File: src/rtl/td4_pkg.sv
// ---------------------------------------------------------------------------
// td4_pkg
// Shared definitions for the TD4-class 4-bit CPU datapath blocks.
//   TD4_WIDTH : native operand/result width of the TD4 configuration
//   operand_t : one operand-wide data word
// ---------------------------------------------------------------------------
package td4_pkg;

  localparam int TD4_WIDTH = 4;

  typedef logic [TD4_WIDTH-1:0] operand_t;

endpackage : td4_pkg

File: src/rtl/td4_alu.sv
// ---------------------------------------------------------------------------
// td4_alu
// Adder ALU of the TD4-class CPU. It adds the selected source register to the
// instruction immediate. The sum goes back to the register file through the
// A/B/OUT/PC load path. The carry-out of each addition can be latched into
// the C flag, which the next instruction's JNC test reads.
//
// Ports
//   clk        in   1      system clock; the C flag samples on the rising edge
//   rst_n      in   1      asynchronous, active-low reset (clears the C flag only)
//   dat_in     in   WIDTH  source operand (A, B, IN or zero)
//   imdata     in   WIDTH  immediate field of the current instruction
//   carry_en   in   1      1 = load carry_flag into carry_q at the next rising clk
//   dat_out    out  WIDTH  dat_in + imdata, truncated to WIDTH bits
//   carry_flag out  1      carry-out of the current addition (combinational)
//   carry_q    out  1      registered carry flag (CPU C flag)
// ---------------------------------------------------------------------------
module td4_alu
  import td4_pkg::*;
#(
  parameter int WIDTH = TD4_WIDTH
) (
  input  logic             clk,
  input  logic             rst_n,
  input  logic [WIDTH-1:0] dat_in,
  input  logic [WIDTH-1:0] imdata,
  input  logic             carry_en,
  output logic [WIDTH-1:0] dat_out,
  output logic             carry_flag,
  output logic             carry_q
);

  logic carry_d;

  // Zero-extend both operands by one bit. The top bit of the sum is then the
  // carry-out, so wrap-around and the carry come from a single addition.
  assign {carry_flag, dat_out} = {1'b0, dat_in} + {1'b0, imdata};

  // The ternary keeps an unknown carry_en visible as X on the flag. An if/else
  // would quietly treat X as "hold".
  always_comb begin
    carry_d = carry_en ? carry_flag : carry_q;
  end

  always_ff @(posedge clk or negedge rst_n) begin
    if (!rst_n) begin
      carry_q <= 1'b0;
    end else begin
      carry_q <= carry_d;
    end
  end

endmodule : td4_alu

File: config.mk
export PLATFORM = asap7
export DESIGN_NAME = td4_alu
export DESIGN_NICKNAME = d
export VERILOG_FILES = /design/src/rtl/td4_pkg.sv /design/src/rtl/td4_alu.sv
export SDC_FILE = /design/constraint.sdc
export NUM_CORES = 1
export LEC_CHECK = 0
export BUFFER_PORTS_ARGS = -buffer_cell BUFx4_ASAP7_75t_R
export CAP_MARGIN = 20
export CORE_AREA = 3 3 7.1 7.3
export CORNER = BC
export CTS_CLUSTER_SIZE = 20
export DETAILED_ROUTE_END_ITERATION = 6
export DIE_AREA = 0 0 10.1 10.3
export PLACE_DENSITY = 0.42
export SYNTH_ARGS = -nofsm -noshare
export SYNTH_HDL_FRONTEND = slang
export SYNTH_SLANG_ARGS = --single-unit
File: constraint.sdc
# times in ps, capacitances in fF
create_clock -name clk -period 220 [get_ports clk]
set_input_delay 11 -clock clk [delete_from_list [all_inputs] [get_ports clk]]
set_output_delay 11 -clock clk [all_outputs]
set_load 1 [all_outputs]
==> results of run 1 <==
-- where the power goes --
part	switching, mW	internal [mW]	leakage [nW]
Combinational	0.0125	0.0265	3.07
Clock	0	0	0
Sequential	0.000640	0.00661	0.115
Total	0.0132	0.0332	3.19
-- routing by layer --
metal  vias up  wire length, um  GRT usage [%]
M5           0               25          1.520
M3          21               34          1.816
M1         104                -              -
M6           0                0              0
M4          10               18          1.100
M2         114               19          1.338
M7           -                0              0
-- critical path, cell delays in order --
cell	delay, ps
BUFx4	18
AND2x2	17
FAx1	14
INVx1	12
AO221x2	27
AND2x2	15
BUFx4	18
-- cell usage in the layout, fill, tap and decap left out, types with 2 or more instances in the layout --
cell type / Yosys / layout
AND2x2: 3 / 3
BUFx4: 0 / 16
INVx1: 3 / 3
OR2x2: 2 / 2
XNOR2x2: 3 / 3
-- worst max path at each step --
stage / start / end / slack [ps] / cells after the start
2_1_floorplan: dat_in[0] / carry_q / 117 / 5
3_3_place_gp: dat_in[0] / carry_flag / 76 / 7
3_5_place_dp: dat_in[0] / carry_flag / 76 / 7
4_1_cts: dat_in[0] / carry_flag / 76 / 7
5_1_grt: dat_in[0] / carry_flag / 72 / 7
6_report: dat_in[0] / carry_flag / 77 / 7
-- cell families (layout without fill, tap and decap cells) --
family | Yosys count | in the layout | synth area share, %
other | 1 | 1 | 1.500
XOR/XNOR | 5 | 5 | 28.00
AND/OR/NAND/NOR | 7 | 7 | 21.00
AO/OA/AOI/OAI | 5 | 5 | 25.00
buffers and inverters | 3 | 19 | 4.500
flip-flops | 1 | 1 | 13.00
adder cells (fa/ha/maj) | 1 | 1 | 7.000
-- area by class of cell --
cell class              count  area [um2]
well taps                  30      0.8748
flip-flops and latches      1      0.3791
tie cells                   1     0.04374
inverters                   3      0.1312
multi-input cells          18       2.362
fillers                    87       10.98
repair buffers             16       1.633
==> summary.txt, run 1 <==
STA
  • Min Tclk post-route: 143.2 ps
  • Final hold violation count: 0
  • # setup viols final: 0
  • Post-route worst setup slack: 76.80 ps
  • Relative slew margins: 92.09%
  • Worst Skew: 0 ps
  • Slew Limit Fails: 0
  • Final period util: 65.09%
  • Peak Freq: 6983 MHz
  • RSZ-0062 raised after global routing: no
  • Final hold slack: 7.530 ps
  • Measured slew at the worst slew-check pin: 25.30 ps
  • Setup TNS: 0 ps

Clock network
  • Worst skew pair latency: 0.05 ps
  • Reg clk slew, reported paths: 0.2 ps
  • CTS Hold Bufs: 0
  • Post-CTS setup buffer count: 0
  • Cts repair resizes: 0

Logic synthesis
  • Commonest cells post-synth: AND2x2 (3), INVx1 (3), XNOR2x2 (3), OR2x2 (2)
  • Syn Nets: 35
  • Cell variety after synth: 16
  • Main synth FF type: DFFASRHQNx1
  • Cells after Synth: 23
  • Top cells by area, synth: XNOR2x2 (17%), DFFASRHQNx1 (13%), AND2x2 (9.0%), AO31x2 (8.0%), FAx1 (7.0%)
  • Ys async rst share: 100.0%
  • Ys Warns: 1
  • Netlist Area Pre-Place: 2.916 um2
  • Synthesized flop and latch total: 1
  • Post-synth top area cell: XNOR2x2
  • Avg Cell Area, Syn: 0.1268 um2
  • Area share of the largest cell type after synthesis: 16.50%
  • Post-synthesis sequential area ratio: 13.00%

Final layout
  • Max reg flops: 1
  • Utilization after layout: 33.07%
  • Post-route insts no fill: 69
  • Biggest registers after layout: carry_q (1)
  • Final Cell Area: 5.424 um2
  • Final nets: 53
  • Layout Area Growth over Synthesis: 86.00%
  • Ratio of cells with drive above 1 in the final layout: 71.79%
  • Largest Register: carry_q
  • Ant diodes: 0

Detailed routing
  • Via density per instance: 3.609
  • DRC viols: 0
  • DR vias: 249
  • DRT iter0 DRCs: 4
  • Total Wirelength: 98 um
  • Antenna viol nets, final: 0
  • Routed length per instance: 1.420 um
  • DRT Pass-1 Iters: 2

GRT
  • Vias in the first global route: 276
  • Overall routing resource usage: 1.132%
  • Grt ovf: 0
  • Largest net degree at the start of global routing: 5
  • First-pass GRT wire length: 146 um

Floorplanning
  • Height of the die: 10.30 um
  • Row count: 15
  • Die Area: 104.0 um2
  • Core area: 16.40 um2
  • I/O pin total: 17
  • Initial Util: 17.78%
  • Die X: 10.10 um

Placement
  • Place WS: 75.81 ps
  • Detail Placement HPWL: 99 um
  • Dpl cell area: 5.424 um2
  • Placed cells: 69
  • Placer congestion estimate: 0.4499
  • I/O Buffers: 16

Power
  • Tot Pwr: 0.04632 mW
  • Power density over the cells: 8541 nW/um2
  • Max IR drop VDD: 0.001569 V
  • Leakage: 3.187 nW

Critical path
  • Required @ worst endpoint: 209 ps
  • Setup CP Type: input pin to output port
  • Reg2reg setup slack: 134 ps
  • Critical path launch point type: input pin
  • Crit path capture type: output port
  • R2R Path Start: carry_q
  • R2R Path End: carry_q
  • Critical-path maximum fanout: 4
  • Reg2reg path depth: 2
  • Worst EP arrival: 132 ps

Worst hold path
  • Hold crit path type: input pin to async pin

Flow run
  • Max capacitance violation total: 0

Run status
  • Outcome: complete, no violations
Power figures use the tool's default switching activity.
==> inputs of run 2 (changes only) <==
--- a/config.mk
+++ b/config.mk
@@ -5,6 +5,7 @@
 export SDC_FILE = /design/constraint.sdc
 export NUM_CORES = 1
 export LEC_CHECK = 0
+export ABC_AREA = 1
 export BUFFER_PORTS_ARGS = -buffer_cell BUFx4_ASAP7_75t_R
 export CAP_MARGIN = 20
 export CORE_AREA = 3 3 7.1 7.3
@@ -12,7 +13,7 @@
 export CTS_CLUSTER_SIZE = 20
 export DETAILED_ROUTE_END_ITERATION = 6
 export DIE_AREA = 0 0 10.1 10.3
-export PLACE_DENSITY = 0.42
+export PLACE_DENSITY = 0.45
 export SYNTH_ARGS = -nofsm -noshare
 export SYNTH_HDL_FRONTEND = slang
 export SYNTH_SLANG_ARGS = --single-unit
==> constraint.sdc (replaced) <==
# times in ps, capacitances in fF
create_clock -name clk -period 140 [get_ports clk]
set_input_delay 7 -clock clk [delete_from_list [all_inputs] [get_ports clk]]
set_output_delay 7 -clock clk [all_outputs]
set_load 1 [all_outputs]
==> summary.txt, run 2 <==
Logic synthesis
  • Post-synth top area cell: NAND2x1
  • Count leader, synth: NAND2x1
  • Main synth FF type: DFFASRHQNx1
  • Cells after Synth: 31
  • Post-synthesis sequential area ratio: 11.66%
  • Commonest cells post-synth: NAND2x1 (8), NOR2x1 (5), AOI21x1 (4), INVx1 (3)
  • Ys Warns: 1
  • Cell variety after synth: 13
  • Syn Nets: 43
  • Netlist Area Pre-Place: 3.251 um2
  • Avg Cell Area, Syn: 0.1049 um2
  • Ys async rst share: 100.0%
  • Top cells by area, synth: NAND2x1 (22%), AOI21x1 (14%), NOR2x1 (13%), DFFASRHQNx1 (12%), XOR2x2 (9.9%)
  • Area share of the largest cell type after synthesis: 21.52%
  • Synthesized flop and latch total: 1

Critical path
  • R2R Path Start: carry_q
  • R2R Path End: carry_q
  • CP dominant cell by count: BUFx4
  • Setup CP Type: input pin to output port
  • Cell chain of the critical path: BUFx4, NAND2x2, INVx1, FAx1, AOI21x1, BUFx3, NOR2x1, BUFx4
  • CP max stage delay: 24 ps
  • Buffers and inverters on the worst path: 4
  • Critical-path maximum fanout: 2
  • Setup crit start: dat_in[0]
  • Reg2reg path depth: 3
  • Worst EP arrival: 125 ps
  • Crit path capture type: output port
  • Crit path max-delay family: buffers and inverters
  • Critical path launch point type: input pin
  • Required @ worst endpoint: 133 ps
  • Reg2reg setup slack: 59 ps
  • Worst path slowest cell: FAx1

Final layout
  • Biggest registers after layout: carry_q (1)
  • Most common cell after layout, fill and taps aside: BUFx4
  • Post-route insts no fill: 78
  • Ratio of cells with drive above 1 in the final layout: 47.92%
  • Ant diodes: 0
  • # fillers: 103
  • Max reg flops: 1
  • Layout Area Growth over Synthesis: 81.63%
  • Final nets: 62
  • Largest Register: carry_q
  • Most frequent cells in the layout: BUFx4 (16), NAND2x1 (7), NOR2x1 (5)

Power
  • Max IR drop VDD: 0.001908 V
  • Leakage: 3.405 nW
  • Power density over the cells: 12450 nW/um2

Floorplanning
  • Row count: 15
  • Die X: 10.10 um
  • Height of the die: 10.30 um
  • Die Area: 104.0 um2
  • Initial Util: 19.82%
  • I/O pin total: 17
  • Core area: 16.40 um2

STA
  • Final hold violation count: 0
  • Min Tclk post-route: 132.5 ps
  • Measured slew at the worst slew-check pin: 40.00 ps
  • Slew Limit Fails: 0
  • RSZ-0062 raised after global routing: no
  • Peak Freq: 7549 MHz
  • Worst Skew: 0 ps
  • # setup viols final: 0
  • Relative slew margins: 87.50%
  • Post-route worst setup slack: 7.534 ps
  • Setup TNS: 0 ps
  • Final period util: 94.62%

Detailed routing
  • DRT iter0 DRCs: 5
  • DRC viols: 0
  • Via density per instance: 3.731
  • DR vias: 291
  • Antenna viol nets, final: 0
  • Total Wirelength: 95 um
  • Routed length per instance: 1.218 um
  • DRT Pass-1 Iters: 2

Placement
  • Detail Placement HPWL: 98.70 um
  • Placed cells: 77
  • Placer congestion estimate: 0.4375
  • I/O Buffers: 16
  • Place WS: 4.760 ps

GRT
  • Largest net degree at the start of global routing: 4
  • Grt ovf: 0
  • Vias in the first global route: 293
  • Overall routing resource usage: 1.119%
  • First-pass GRT wire length: 146 um

Flow run
  • Max capacitance violation total: 0

Clock network
  • Reg clk slew, reported paths: 0.3 ps
  • Worst skew pair latency: 0.1 ps
  • CTS Hold Bufs: 0

Worst hold path
  • Hold crit path type: input pin to async pin

Run status
  • Outcome: complete, no violations
run 2: cell types whose count changed after synthesis, sizes merged, moves of 2 or more:
| cell | change |
|---|---|
| NAND2 | +8 |
| AOI21 | +4 |
| NOR2 | +4 |
| AND2 | -3 |
| INV | +3 |
| XNOR2 | -3 |
| AO221 | -2 |
| OR2 | -2 |
run 2: report_power, final:
group          internal, mW  switching [mW]  leakage [nW]
logic                0.0358          0.0263          3.28
registers            0.0110        0.000405         0.120
clock network             0               0             0
run 2: area by class of cell:
class | count | area (um2) | share of cell area [%]
tie | 1 | 0.04374 | 0.7407
tap | 30 | 0.8748 | 14.81
sequential | 1 | 0.3791 | 6.420
inverter | 6 | 0.3208 | 5.432
timing repair buffer | 17 | 1.720 | 29.14
multi-input combinational | 23 | 2.566 | 43.46
run 2: kinds of logic (layout without fill, tap and decap cells):
family	Yosys count	in the layout	synth area share, %
and+or+nand+nor	14	14	37.67
buffers and inverters	6	23	9.865
AOI/OAI and AO/OA	5	5	17.94
xor gates and xnor gates	3	3	15.25
adders and majority gates	1	1	6.278
other	1	1	1.345
DFF	1	1	11.66
run 2: per-layer routing:
metal,routed length (um),GRT usage [%]
M2,27,1.973
M3,27,1.447
M4,15,0.7073
M5,24,1.596
M6,0,0
M7,0,0
run 2: worst max path at each step:
stage            endpoint  cells after the start
2_1_floorplan     carry_q                      6
3_3_place_gp   carry_flag                      8
3_5_place_dp   carry_flag                      8
4_1_cts        carry_flag                      8
5_1_grt        dat_out[2]                      8
6_report       dat_out[2]                      8
run 2: timing repair:
item,CTS,global route
setup buffers,0,1
gates resized for setup,0,1
endpoints found under the setup margin,0,1
run 2: metrics by stage:
stage	power (mW)	hold WS (ps)	utilization [%]	cell area, um2
2_1_floorplan	0.03977	-9.904	-	3.251
3_3_place_gp	0.07348	3.610	35.11	5.759
5_1_grt	0.07717	3.688	36.00	5.905
3_5_place_dp	0.07342	3.610	35.11	5.759
6_report	0.07349	3.412	36.00	5.905
4_1_cts	0.07360	3.640	35.11	5.759
